**config.mk**
```make
export PLATFORM = asap7
export DESIGN_NAME = smem_arbiter_flat
export DESIGN_NICKNAME = d
export VERILOG_FILES = /design/src/rtl/smem_arbiter_if.sv /design/src/rtl/smem_arbiter.sv /design/src/flat_wrapper.sv
export SDC_FILE = /design/constraint.sdc
export NUM_CORES = 1
export LEC_CHECK = 0
export BUFFER_PORTS_ARGS = -buffer_cell BUFx2_ASAP7_75t_R
export CORE_AREA = 1 1 8.9 9.1
export CORNER = BC
export CTS_CLUSTER_DIAMETER = 5
export DETAILED_ROUTE_END_ITERATION = 7
export DIE_AREA = 0 0 9.9 10.1
export PLACE_DENSITY = 0.75
export SETUP_SLACK_MARGIN = 50.0
export SYNTH_ARGS = -nofsm -noshare
export SYNTH_HDL_FRONTEND = slang
export SYNTH_SLANG_ARGS = --single-unit
```
**constraint.sdc**
```tcl
# times in ps, capacitances in fF
create_clock -name clk -period 170 [get_ports clk]
set_clock_uncertainty 15 [all_clocks]
set_input_delay 17 -clock clk [delete_from_list [all_inputs] [get_ports clk]]
set_output_delay 17 -clock clk [all_outputs]
set_load 0.5 [all_outputs]
```
**src/rtl/smem_arbiter_if.sv**
```systemverilog
// Screen-memory arbiter bus: CPU request side, VGA fetch side and the single memory port.
// The arbiter uses the slave modport; the surrounding system (CPU, VGA, memory) uses master.
interface smem_arbiter_if #(
    parameter int wordsize = 32,
    parameter int abits    = 11
) ();
    logic                cpu_req;
    logic                cpu_wr;
    logic [abits-1:0]    cpu_addr;
    logic [wordsize-1:0] cpu_wdata;
    logic [wordsize-1:0] cpu_rdata;
    logic                cpu_stall;
    logic                vga_req;
    logic [abits-1:0]    vga_addr;
    logic                vga_gnt;
    logic                vga_valid;
    logic [wordsize-1:0] vga_rdata;
    logic                mem_en;
    logic                mem_wr;
    logic [abits-1:0]    mem_addr;
    logic [wordsize-1:0] mem_wdata;
    logic [wordsize-1:0] mem_rdata;

    modport slave (
        input  cpu_req, cpu_wr, cpu_addr, cpu_wdata, vga_req, vga_addr, mem_rdata,
        output cpu_rdata, cpu_stall, vga_gnt, vga_valid, vga_rdata,
        output mem_en, mem_wr, mem_addr, mem_wdata
    );

    modport master (
        output cpu_req, cpu_wr, cpu_addr, cpu_wdata, vga_req, vga_addr, mem_rdata,
        input  cpu_rdata, cpu_stall, vga_gnt, vga_valid, vga_rdata,
        input  mem_en, mem_wr, mem_addr, mem_wdata
    );
endinterface

```
**src/rtl/smem_arbiter.sv**
```systemverilog
// Shares the synchronous-read screen-memory port between the CPU and VGA fetch.
// VGA has priority; a saturating wait counter lets a stalled CPU win after maxwait cycles.
module smem_arbiter #(
    parameter int wordsize = 32,
    parameter int abits    = 11,
    parameter int maxwait  = 7
) (
    input  logic            clk,
    input  logic            reset,
    smem_arbiter_if.slave   bus
);
    localparam int WCW = (maxwait < 1) ? 1 : $clog2(maxwait + 1);
    localparam logic [WCW-1:0] WAIT_MAX = WCW'(maxwait);
    localparam logic [WCW-1:0] WAIT_ONE = WCW'(1);

    typedef enum logic [0:0] {
        ST_IDLE        = 1'b0,
        ST_CPU_RD_DONE = 1'b1
    } state_t;

    state_t         state_q, state_d;
    logic [WCW-1:0] wait_cnt_q, wait_cnt_d;
    logic           vga_pend_q, vga_pend_d;
    logic           cpu_elig_s;
    logic           cpu_win_s;
    logic           vga_gnt_s;

    // Grant decision; reset suppresses both grants so the port is quiet while reset is held.
    always_comb begin
        cpu_elig_s = bus.cpu_req && (state_q != ST_CPU_RD_DONE) && !reset;
        cpu_win_s  = cpu_elig_s && (!bus.vga_req || (wait_cnt_q == WAIT_MAX));
        vga_gnt_s  = bus.vga_req && !cpu_win_s && !reset;
    end

    // Memory port drive and requester-facing outputs.
    always_comb begin
        bus.mem_en    = 1'b0;
        bus.mem_wr    = 1'b0;
        bus.mem_addr  = {abits{1'b0}};
        bus.mem_wdata = {wordsize{1'b0}};
        if (cpu_win_s) begin
            bus.mem_en    = 1'b1;
            bus.mem_wr    = bus.cpu_wr;
            bus.mem_addr  = bus.cpu_addr;
            bus.mem_wdata = bus.cpu_wdata;
        end else if (vga_gnt_s) begin
            bus.mem_en    = 1'b1;
            bus.mem_wr    = 1'b0;
            bus.mem_addr  = bus.vga_addr;
            bus.mem_wdata = {wordsize{1'b0}};
        end else begin
            bus.mem_en    = 1'b0;
        end

        bus.vga_gnt   = vga_gnt_s;
        bus.cpu_stall = bus.cpu_req && !(cpu_win_s && bus.cpu_wr)
                        && (state_q != ST_CPU_RD_DONE) && !reset;
        bus.cpu_rdata = (state_q == ST_CPU_RD_DONE) ? bus.mem_rdata : {wordsize{1'b0}};
        bus.vga_valid = vga_pend_q;
        bus.vga_rdata = vga_pend_q ? bus.mem_rdata : {wordsize{1'b0}};
    end

    // Next-state logic: a granted CPU read spends one cycle collecting its data.
    always_comb begin
        state_d    = state_q;
        wait_cnt_d = wait_cnt_q;
        vga_pend_d = vga_gnt_s;

        case (state_q)
            ST_IDLE: begin
                if (cpu_win_s && !bus.cpu_wr) begin
                    state_d = ST_CPU_RD_DONE;
                end else begin
                    state_d = ST_IDLE;
                end
            end
            ST_CPU_RD_DONE: state_d = ST_IDLE;
            default:        state_d = ST_IDLE;
        endcase

        // A dropped request forgets its accumulated wait; the count saturates at maxwait.
        if (!bus.cpu_req || cpu_win_s) begin
            wait_cnt_d = {WCW{1'b0}};
        end else if (cpu_elig_s && (wait_cnt_q != WAIT_MAX)) begin
            wait_cnt_d = wait_cnt_q + WAIT_ONE;
        end else begin
            wait_cnt_d = wait_cnt_q;
        end
    end

    // State registers with synchronous reset, which also discards any in-flight read.
    always_ff @(posedge clk) begin
        if (reset) begin
            state_q    <= ST_IDLE;
            wait_cnt_q <= {WCW{1'b0}};
            vga_pend_q <= 1'b0;
        end else begin
            state_q    <= state_d;
            wait_cnt_q <= wait_cnt_d;
            vga_pend_q <= vga_pend_d;
        end
    end
endmodule

```
**src/flat_wrapper.sv**
```systemverilog
// flat-port wrapper written by rule: the top's interface ports become plain ports
module smem_arbiter_flat 
#(
    parameter int wordsize = 32,
    parameter int abits    = 11,
    parameter int maxwait  = 7
)
  (clk, reset, bus_cpu_req, bus_cpu_wr, bus_cpu_addr, bus_cpu_wdata, bus_vga_req, bus_vga_addr, bus_mem_rdata, bus_cpu_rdata, bus_cpu_stall, bus_vga_gnt, bus_vga_valid, bus_vga_rdata, bus_mem_en, bus_mem_wr, bus_mem_addr, bus_mem_wdata);
  smem_arbiter_if #(.wordsize(wordsize), .abits(abits)) bus_i ();
  input  logic clk;
  input  logic reset;
  input wire logic [$bits(bus_i.cpu_req)-1:0] bus_cpu_req;
  input wire logic [$bits(bus_i.cpu_wr)-1:0] bus_cpu_wr;
  input wire logic [$bits(bus_i.cpu_addr)-1:0] bus_cpu_addr;
  input wire logic [$bits(bus_i.cpu_wdata)-1:0] bus_cpu_wdata;
  input wire logic [$bits(bus_i.vga_req)-1:0] bus_vga_req;
  input wire logic [$bits(bus_i.vga_addr)-1:0] bus_vga_addr;
  input wire logic [$bits(bus_i.mem_rdata)-1:0] bus_mem_rdata;
  output wire logic [$bits(bus_i.cpu_rdata)-1:0] bus_cpu_rdata;
  output wire logic [$bits(bus_i.cpu_stall)-1:0] bus_cpu_stall;
  output wire logic [$bits(bus_i.vga_gnt)-1:0] bus_vga_gnt;
  output wire logic [$bits(bus_i.vga_valid)-1:0] bus_vga_valid;
  output wire logic [$bits(bus_i.vga_rdata)-1:0] bus_vga_rdata;
  output wire logic [$bits(bus_i.mem_en)-1:0] bus_mem_en;
  output wire logic [$bits(bus_i.mem_wr)-1:0] bus_mem_wr;
  output wire logic [$bits(bus_i.mem_addr)-1:0] bus_mem_addr;
  output wire logic [$bits(bus_i.mem_wdata)-1:0] bus_mem_wdata;
  assign bus_i.cpu_req = bus_cpu_req;
  assign bus_i.cpu_wr = bus_cpu_wr;
  assign bus_i.cpu_addr = bus_cpu_addr;
  assign bus_i.cpu_wdata = bus_cpu_wdata;
  assign bus_i.vga_req = bus_vga_req;
  assign bus_i.vga_addr = bus_vga_addr;
  assign bus_i.mem_rdata = bus_mem_rdata;
  assign bus_cpu_rdata = bus_i.cpu_rdata;
  assign bus_cpu_stall = bus_i.cpu_stall;
  assign bus_vga_gnt = bus_i.vga_gnt;
  assign bus_vga_valid = bus_i.vga_valid;
  assign bus_vga_rdata = bus_i.vga_rdata;
  assign bus_mem_en = bus_i.mem_en;
  assign bus_mem_wr = bus_i.mem_wr;
  assign bus_mem_addr = bus_i.mem_addr;
  assign bus_mem_wdata = bus_i.mem_wdata;
  smem_arbiter #(.wordsize(wordsize), .abits(abits), .maxwait(maxwait)) u_core (.clk(clk), .reset(reset), .bus(bus_i));
endmodule
```
==> impl_metrics.py, run 1 <==
metrics = {
    "status": {
        "violations": "setup timing",
        "status": "finished with violations",
    },
    "setup_path": {
        "r2r_end": "u_core.wait_cnt_q[1]",
        "path_class": "register to output pin",
        "path_depth": 5,
        "crit_buf_inv": 2,
        "r2r_start": "u_core.state_q",
        "r2r_cells": 7,
        "path_cells": "OR2x2 > OAI21x1 > BUFx3 > AND4x1 > BUFx2",
        "rrSetupSlack_ps": 3,
        "cp.arrival_ps": 177,
        "crit_path_max_fanout": 10,
        "crit_path_end_kind": "output pin",
        "max_stage_delay_ps": 47,
        "worst_path_dominant_cell_family": "simple AND/OR/NAND/NOR gates",
        "cp_slowest_cell": "DFFHQNx2",
        "start_kind": "register",
        "cp.required_ps": 138,
    },
    "synth": {
        "synth_cell_type_count": 17,
        "synth_top_area_share": 0.319,
        "yosys.area_share.simple": 0.655,
        "synth_adder_area_share": 0,
        "synth.most_common_cell": "AND2x2",
        "yosys_warnings": 1,
        "synth-compound-area-share": 0.147,
        "synth_area_um2": 18.1,
        "synthArstFlopShare": 0,
        "ys.flop_type": "DFFHQNx1",
        "synth_top_area_cell": "AND2x2",
        "seq_area_frac_synth": 0.0806,
        "syn_area_per_cell_um2": 0.0994,
        "synth_nets": 273,
        "synth-seq-cells": 5,
        "synth-xor-area-share": 0,
        "synthTopCellsByCount": "66 x AND2x2, 43 x AND4x1, 22 x BUFx2",
        "synth.area.top_cells": "AND2x2 32%, AND4x1 24%, BUFx2 8.9%, DFFHQNx1 8.1%, AND3x1 6.8%",
        "synth_comb_area_leader": "simple AND/OR/NAND/NOR gates",
        "synthCells": 182,
    },
    "global_route": {
        "grt_max_degree": 37,
        "overflow": 0,
        "grt_pass1_wl_um": 1340,
        "grt_pass1_vias": 2708,
        "grt_usage": 0.104,
    },
    "detailed_routing": {
        "num_vias": 2941,
        "wirelength_um": 1060,
        "dr.pass1.iters": 3,
        "first_iter_violations": 71,
        "ant_nets": 0,
        "wl_per_cell_um": 2.28,
        "vias_per_cell": 6.31,
        "drc": 0,
    },
    "timing": {
        "final.min_clock_period_ps": 209,
        "setup_slack_ps": -39.5,
        "setup_viol": 74,
        "fmax_mhz": 4770,
        "slew_headroom": 0.887,
        "drv_slew": 0,
        "min_period_over_period": 1.23,
        "worstMarginPinSlew_ps": 36.1,
        "grt_setup_unrepaired": "yes",
        "finalHoldViolations": 0,
    },
    "die": {
        "core_um2": 61.3,
        "rows": 29,
        "io_pins": 203,
        "die_area_um2": 100,
        "die-width_um": 9.90,
        "initial_utilization": 0.295,
        "die_h_um": 10.1,
    },
    "pwr": {
        "ir_drop_mv": 2.25,
        "p_clk_frac": 0.144,
        "p_switching_w": 0.000110,
        "p_sw_frac": 0.322,
        "power_density_mw_per_mm2": 7530,
        "p_leak_nw": 40.8,
        "pwr-share-comb": 0.718,
        "pwr-share-seq": 0.138,
        "finalPower_w": 0.000342,
        "cell_internal_pwr_w": 0.000232,
    },
    "placement": {
        "dpl_worst_slack_ps": -13.1,
        "dp_hpwl_um": 667,
        "postPlaceCellArea_um2": 34.4,
        "io_buffers": 202,
        "routabilityCongestion": 0.592,
    },
    "clock_tree": {
        "htree_levels": 1,
        "clock_latency_ps": 26,
        "cts_tree": "done",
        "clk_pin_slew_ps": 9,
        "cts.sinks": 5,
        "cts_root_buf": "BUFx2",
        "cts_max_path_buffers": 2,
        "cts_buffers": 3,
    },
    "worst_hold_path": {
        "hp-class": "primary input to register",
        "hold_path_depth": 4,
        "min_from": "bus_cpu_wr",
        "hold_end": "u_core.state_q",
    },
    "final_layout": {
        "syn2layout_area_growth_pct": 151,
        "fillers": 304,
        "drive_gt1_frac": 0.816,
        "n_antenna_cell": 0,
        "design_area_um2": 45.4,
        "fin_nets": 500,
    },
    "run": {
        "maxCapViolCount": 0,
    },
}
==> layout by cell type, fill, tap and decap left out, types with 4 or more instances in the layout <==
cell	count
BUFx3	78
AO22x1	4
AND4x1	43
BUFx2	118
AND2x2	7
BUFx6f	47
AO22x2	7
DFFHQNx1	4
AND2x4	59
AND3x1	14
BUFx12f	6
==> logic make-up (layout without fill, tap and decap cells) <==
| group | count (synthesis) | count (layout) |
|---|---|---|
| compound gates | 20 | 20 |
| buf+inv | 29 | 254 |
| flops | 5 | 5 |
| simple gates | 128 | 129 |
==> metrics by stage <==
stage / utilization / hold WS [ps] / TNS, ps / instances
3_3_place_gp: 0.561 / 10.1 / -168 / 435
6_report: 0.740 / 7.12 / -1901 / 466
4_1_cts: 0.652 / 5.89 / -1433 / 448
5_1_grt: 0.740 / 6.84 / -2234 / 466
2_1_floorplan: - / -2.79 / -1.17 / 182
3_5_place_dp: 0.561 / 10.3 / -212 / 435
==> area by class of cell <==
class | count | area, um^2 | area share
Inverter | 5 | 0.248 | 0.00546
Sequential cell | 5 | 1.47 | 0.0325
Multi-Input combinational cell | 149 | 18.1 | 0.399
Clock buffer | 4 | 0.292 | 0.00643
Timing Repair Buffer | 245 | 23.6 | 0.519
Tap cell | 58 | 1.69 | 0.0373
==> timing repair <==
action | 4_1_cts | 5_1_grt
endpoints found under the hold margin | 1 | 0
hold buffers | 2 | 0
setup endpoints to repair | 117 | 117
gates cloned | 5 | 10
gates resized for setup | 139 | 95
setup buffers | 2 | 8
pin swaps | 47 | 20
==> layer usage <==
layer / GRT usage / routed length, um / vias to the layer above
M7: 0 / 0 / -
M6: 0 / 0 / 0
M5: 0.0591 / 120 / 0
M4: 0.0584 / 134 / 118
M3: 0.204 / 493 / 266
M2: 0.190 / 315 / 1447
M1: - / - / 1110
==> tightest hold or removal path, stage by stage <==
cell    delay (ps)
BUFx2           11
BUFx2           12
BUFx2           12
NOR2x1           7
==> flip-flops by register name (all words and copies together), names as in the netlist <==
| signal | cells |
|---|---|
| u_core.state_q | 1 |
| u_core.wait_cnt_q | 3 |
| u_core.bus.vga_valid | 1 |
==> power groups by stage <==
stage	combinational [W]	sequential (W)	clock [W]
2_1_floorplan	0.0000791	0.0000483	0
3_3_place_gp	0.000171	0.0000480	0
3_5_place_dp	0.000172	0.0000481	0
4_1_cts	0.000215	0.0000472	0.0000497
5_1_grt	0.000253	0.0000471	0.0000521
6_report	0.000245	0.0000472	0.0000492
==> worst max path at each step <==
| stage | start | end |
|---|---|---|
| finish | u_core.wait_cnt_q[0] | bus_mem_wdata[28] |
| global route | u_core.wait_cnt_q[0] | bus_mem_wdata[28] |
| CTS | u_core.wait_cnt_q[0] | bus_mem_wr |
| detailed placement | u_core.wait_cnt_q[0] | bus_mem_wr |
| global placement | u_core.wait_cnt_q[0] | bus_mem_wr |
| floorplan | u_core.wait_cnt_q[0] | bus_mem_addr[4] |
Note: power is estimated with default switching activity, not from simulation.
==> run 2, diff against run 1 <==
--- a/config.mk
+++ b/config.mk
@@ -12,7 +12,7 @@
 export DETAILED_ROUTE_END_ITERATION = 7
 export DIE_AREA = 0 0 9.9 10.1
 export PLACE_DENSITY = 0.75
-export SETUP_SLACK_MARGIN = 50.0
+export RECOVER_POWER = 50
 export SYNTH_ARGS = -nofsm -noshare
 export SYNTH_HDL_FRONTEND = slang
 export SYNTH_SLANG_ARGS = --single-unit
==> run 2 against run 1 <==
Effect of this change:
- largest cell class unchanged
- via count is 8.7% lower
- first-iteration DRC count is 18% lower
- non-clock buffer count is 18 lower
- highest routed layer unchanged
- cell count is 3.9% lower
- the run still ends with setup timing unresolved
- sequential share of layout area is 0.76 points higher
- clock-buffer cell count stayed put
- utilization is 14 points lower
- register-to-register slack better by 11 ps
==> impl_metrics.py, run 2 (synthesis gave the netlist of run 1 again) <==
metrics = {
    "status": {
        "status": "finished with violations",
        "violations": "setup timing",
    },
    "setup_path": {
        "path_cells": "OR2x2 > OAI21x1 > BUFx6f > AND4x1 > BUFx3",
        "cp_slowest_cell": "DFFHQNx2",
        "cp.required_ps": 138,
        "start_kind": "register",
        "crit_path_max_fanout": 22,
        "max_stage_delay_ps": 44,
        "cp.arrival_ps": 171,
        "crit_path_end_kind": "output pin",
        "path_class": "register to output pin",
    },
    "detailed_routing": {
        "dr_wl_m4_um": 158,
        "first_iter_violations": 58,
        "vias_per_cell": 5.99,
        "wirelength_um": 827,
        "wl_per_cell_um": 1.85,
        "num_vias": 2685,
        "wl_m2_um": 287,
        "dr.pass1.iters": 3,
        "routed-wl-m3_um": 320,
        "drc": 0,
        "ant_nets": 0,
    },
    "final_layout": {
        "n_antenna_cell": 0,
        "layout_common_cells": "161 x BUFx2, 64 x AND2x2, 60 x BUFx3",
        "syn2layout_area_growth_pct": 103,
        "layout_commonest_cell": "BUFx2",
        "largest_reg_flops": 3,
        "fin_util": 0.600,
        "drive_gt1_frac": 0.815,
        "regMostFlops": "u_core.wait_cnt_q",
        "fin_nets": 482,
    },
    "clock_tree": {
        "htree_levels": 1,
        "cts_tree": "done",
        "clock_latency_ps": 26,
        "cts.sinks": 5,
        "clk_pin_slew_ps": 9,
        "cts_root_buf": "BUFx2",
        "cts_buffers": 3,
        "cts_max_path_buffers": 2,
    },
    "die": {
        "die_h_um": 10.1,
        "initial_utilization": 0.295,
        "io_pins": 203,
        "rows": 29,
        "die-width_um": 9.90,
        "die_area_um2": 100,
        "core_um2": 61.3,
    },
    "global_route": {
        "grt_pass1_wl_um": 1230,
        "grt_max_degree": 34,
        "grt_pass1_vias": 2484,
        "grt_usage": 0.0942,
        "overflow": 0,
    },
    "timing": {
        "worstMarginPinSlew_ps": 54.8,
        "fmax_mhz": 4940,
        "finalHoldViolations": 0,
        "grt_setup_unrepaired": "yes",
        "setup_viol": 79,
        "slew_headroom": 0.829,
        "setup_slack_ps": -32.6,
        "final.min_clock_period_ps": 203,
        "drv_slew": 0,
        "holdWs_ps": 6.98,
        "min_period_over_period": 1.19,
    },
    "run": {
        "maxCapViolCount": 0,
    },
    "placement": {
        "dp_hpwl_um": 675,
        "routabilityCongestion": 0.582,
        "io_buffers": 202,
    },
    "pwr": {
        "power_density_mw_per_mm2": 7720,
        "p_leak_nw": 28.0,
        "ir_drop_mv": 2.56,
    },
    "worst_hold_path": {
        "hp-class": "primary input to register",
    },
}
-- run 2: worst paths after layout --
check	slack [ps]	cells past startpoint	from	end
max	-33	5	u_core.wait_cnt_q[0]	bus_mem_wdata[9]
min	7	4	bus_cpu_wr	u_core.state_q
min reg2reg	57	3	u_core.wait_cnt_q[1]	u_core.wait_cnt_q[1]
max reg2reg	15	4	u_core.wait_cnt_q[0]	u_core.bus.vga_valid
-- run 2: area by class of cell --
type	instances	area (um^2)
fill	365	24.5
multi-input combinational	149	14.8
sequential	5	1.47
clock buffer	4	0.292
tap	58	1.69
timing repair buffer	227	18.3
inverter	5	0.233
-- run 2: metal layers --
metal,track usage,vias to the layer above,part of all wire
M7,0,-,0
M6,0,0,0
M5,0.0358,0,0.073
M4,0.0718,66,0.19
M3,0.167,260,0.39
M2,0.191,1285,0.35
M1,-,1074,-
-- run 2: what timing repair did --
action | 4_1_cts | 5_1_grt
gates resized for setup | 53 | 20
pin swaps | 7 | 4
setup endpoints to repair | 79 | 111
hold buffers | 2 | 0
setup buffers | 2 | 4
gates cloned | 3 | 0
hold endpoints to repair | 1 | 0
-- run 2: per-stage QoR --
| stage | TNS [ps] | worst slack, ps | total power, W | instances | instance area, um^2 |
|---|---|---|---|---|---|
| floorplan | -2.05 | -0.341 | 0.000126 | 182 | 18.1 |
| global placement | -120 | -6.78 | 0.000220 | 435 | 34.4 |
| detailed placement | -181 | -9.01 | 0.000221 | 435 | 34.4 |
| CTS | -1358 | -31.2 | 0.000280 | 446 | 36.2 |
| global route | -1893 | -38.1 | 0.000295 | 448 | 36.8 |
| finish | -1412 | -32.6 | 0.000284 | 448 | 36.8 |
-- run 2: worst max-delay path, delay by kind of cell, from the launching register on --
family                 cells  cell delay, ps
AND/OR/NAND/NOR            2              45
flip-flops                 1              44
buffers and inverters      2              35
AO/OA/AOI/OAI              1              16
-- run 2: where the power goes --
part            total, W  switching, W  leakage [nW]  internal, W
clock          0.0000493     0.0000185         0.174    0.0000308
sequential     0.0000469   0.000000779         0.860    0.0000461
combinational   0.000188     0.0000707          26.9     0.000117
total           0.000284     0.0000900          28.0     0.000194
==> run 3, diff against run 2 <==
--- a/config.mk
+++ b/config.mk
@@ -12,7 +12,6 @@
 export DETAILED_ROUTE_END_ITERATION = 7
 export DIE_AREA = 0 0 9.9 10.1
 export PLACE_DENSITY = 0.75
-export RECOVER_POWER = 50
 export SYNTH_ARGS = -nofsm -noshare
 export SYNTH_HDL_FRONTEND = slang
 export SYNTH_SLANG_ARGS = --single-unit
==> run 3 against run 2 <==
Effect of this change:
- the flow still finishes with violations (setup timing)
- first-iteration DRC count stayed put
- register-to-register slack about the same
- fmax unchanged
- largest power group unchanged
==> impl_metrics.py, run 3 (synthesis gave the netlist of run 1 again) <==
metrics = {
    "status": {
        "status": "finished with violations",
        "violations": "setup timing",
    },
    "die": {
        "die-width_um": 9.90,
        "rows": 29,
        "io_pins": 203,
        "core_um2": 61.3,
        "die_area_um2": 100,
        "die_h_um": 10.1,
        "initial_utilization": 0.295,
    },
    "clock_tree": {
        "cts_buffers": 3,
        "cts.sinks": 5,
        "cts_root_buf": "BUFx2",
        "clk_pin_slew_ps": 9,
        "htree_levels": 1,
        "cts_tree": "done",
        "cts_max_path_buffers": 2,
        "clock_latency_ps": 26,
    },
    "setup_path": {
        "r2r_end": "u_core.bus.vga_valid",
        "cp_slowest_cell": "DFFHQNx2",
        "path_class": "register to output pin",
        "r2r_cells": 4,
        "max_stage_delay_ps": 44,
        "path_depth": 5,
        "start_kind": "register",
        "crit_buf_inv": 2,
        "rrSetupSlack_ps": 15,
        "crit_path_end_kind": "output pin",
        "cp.arrival_ps": 171,
        "crit_path_max_fanout": 22,
        "critical_path.endpoint": "bus_mem_wdata[9]",
        "cp.required_ps": 138,
        "worst_path_dominant_cell_family": "simple AND/OR/NAND/NOR gates",
        "r2r_start": "u_core.wait_cnt_q[0]",
        "path_cells": "OR2x2 > OAI21x1 > BUFx6f > AND4x1 > BUFx3",
        "crit_start": "u_core.wait_cnt_q[0]",
    },
    "timing": {
        "setup_slack_ps": -32.6,
        "worstMarginPinSlew_ps": 38.2,
        "finalHoldViolations": 0,
        "setup_viol": 65,
        "final.min_clock_period_ps": 203,
        "min_period_over_period": 1.19,
        "drv_slew": 0,
        "slew_headroom": 0.881,
        "fmax_mhz": 4940,
        "holdWs_ps": 6.98,
        "grt_setup_unrepaired": "yes",
    },
    "detailed_routing": {
        "first_iter_violations": 58,
        "wirelength_um": 827,
        "wl_per_cell_um": 1.85,
        "ant_nets": 0,
        "drc": 0,
        "vias_per_cell": 6.00,
        "num_vias": 2687,
        "dr.pass1.iters": 3,
    },
    "global_route": {
        "grt_use_m2": 0.191,
        "grt_pass1_vias": 2484,
        "grt_usage": 0.0942,
        "grt_use_m3": 0.167,
        "overflow": 0,
        "grt_util_m4": 0.0718,
        "grt_max_degree": 34,
        "busiest_layer": "M2",
        "grt_pass1_wl_um": 1230,
    },
    "final_layout": {
        "fin_nets": 482,
        "n_antenna_cell": 0,
        "largest_reg_flops": 3,
        "regMostFlops": "u_core.wait_cnt_q",
        "finalNonFillerCells": 448,
        "syn2layout_area_growth_pct": 104,
        "fin_util": 0.601,
        "drive_gt1_frac": 0.815,
        "layout_commonest_cell": "BUFx2",
        "layout_common_cells": "161 x BUFx2, 64 x AND2x2, 59 x BUFx3",
    },
    "worst_hold_path": {
        "hp-class": "primary input to register",
    },
    "placement": {
        "dp_hpwl_um": 675,
        "dp_cells": 435,
        "routabilityCongestion": 0.582,
        "io_buffers": 202,
    },
    "pwr": {
        "finalPower_w": 0.000285,
        "p_leak_nw": 28.0,
        "power_density_mw_per_mm2": 7720,
        "ir_drop_mv": 2.56,
    },
    "run": {
        "maxCapViolCount": 0,
    },
}
## run 3: tightest hold or removal path, cell delays in order
cell and delay, ps:
BUFx2 10, BUFx2 13, BUFx2 13, NOR2x1 7
## run 3: metrics by stage
stage	setup WS, ps	setup TNS, ps	area, um^2
after CTS	-31.2	-1358	36.2
after floorplan	-0.341	-2.05	18.1
final	-32.6	-1404	36.9
after global routing	-38.1	-1745	36.9
after global placement	-6.78	-120	34.4
after detailed placement	-9.01	-181	34.4
## run 3: final cells by class
type	instances	area, um^2
Clock buffer	4	0.292
Fill cell	365	24.5
Inverter	5	0.233
Multi-Input combinational cell	149	14.8
Sequential cell	5	1.47
Tap cell	58	1.69
Timing Repair Buffer	227	18.3
## run 3: layer usage
layer	routed length, um	vias up
M1	-	1074
M2	287	1287
M3	320	260
M4	158	66
M5	60	0
M6	0	0
M7	0	-
## run 3: worst min path at each step
stage	from	to	slack (ps)	cells past startpoint
floorplan	bus_cpu_wr	u_core.state_q	-2	1
global placement	bus_cpu_wr	u_core.state_q	12	2
detailed placement	bus_cpu_wr	u_core.state_q	13	2
CTS	bus_cpu_wr	u_core.state_q	7	4
global route	bus_cpu_wr	u_core.state_q	7	4
finish	bus_cpu_wr	u_core.state_q	7	4
## run 3: power breakdown
part / switching [W] / internal [W]
logic: 0.0000708 / 0.000118
clock network: 0.0000185 / 0.0000308
registers: 0.000000780 / 0.0000461
total: 0.0000901 / 0.000194
## run 3: timing repair
item	in CTS	in global routing
setup buffers	2	4
hold buffers	2	0
endpoints found under the setup margin	79	111
pin swaps	7	4
gates cloned	3	0
gates resized for setup	53	20
endpoints found under the hold margin	1	0
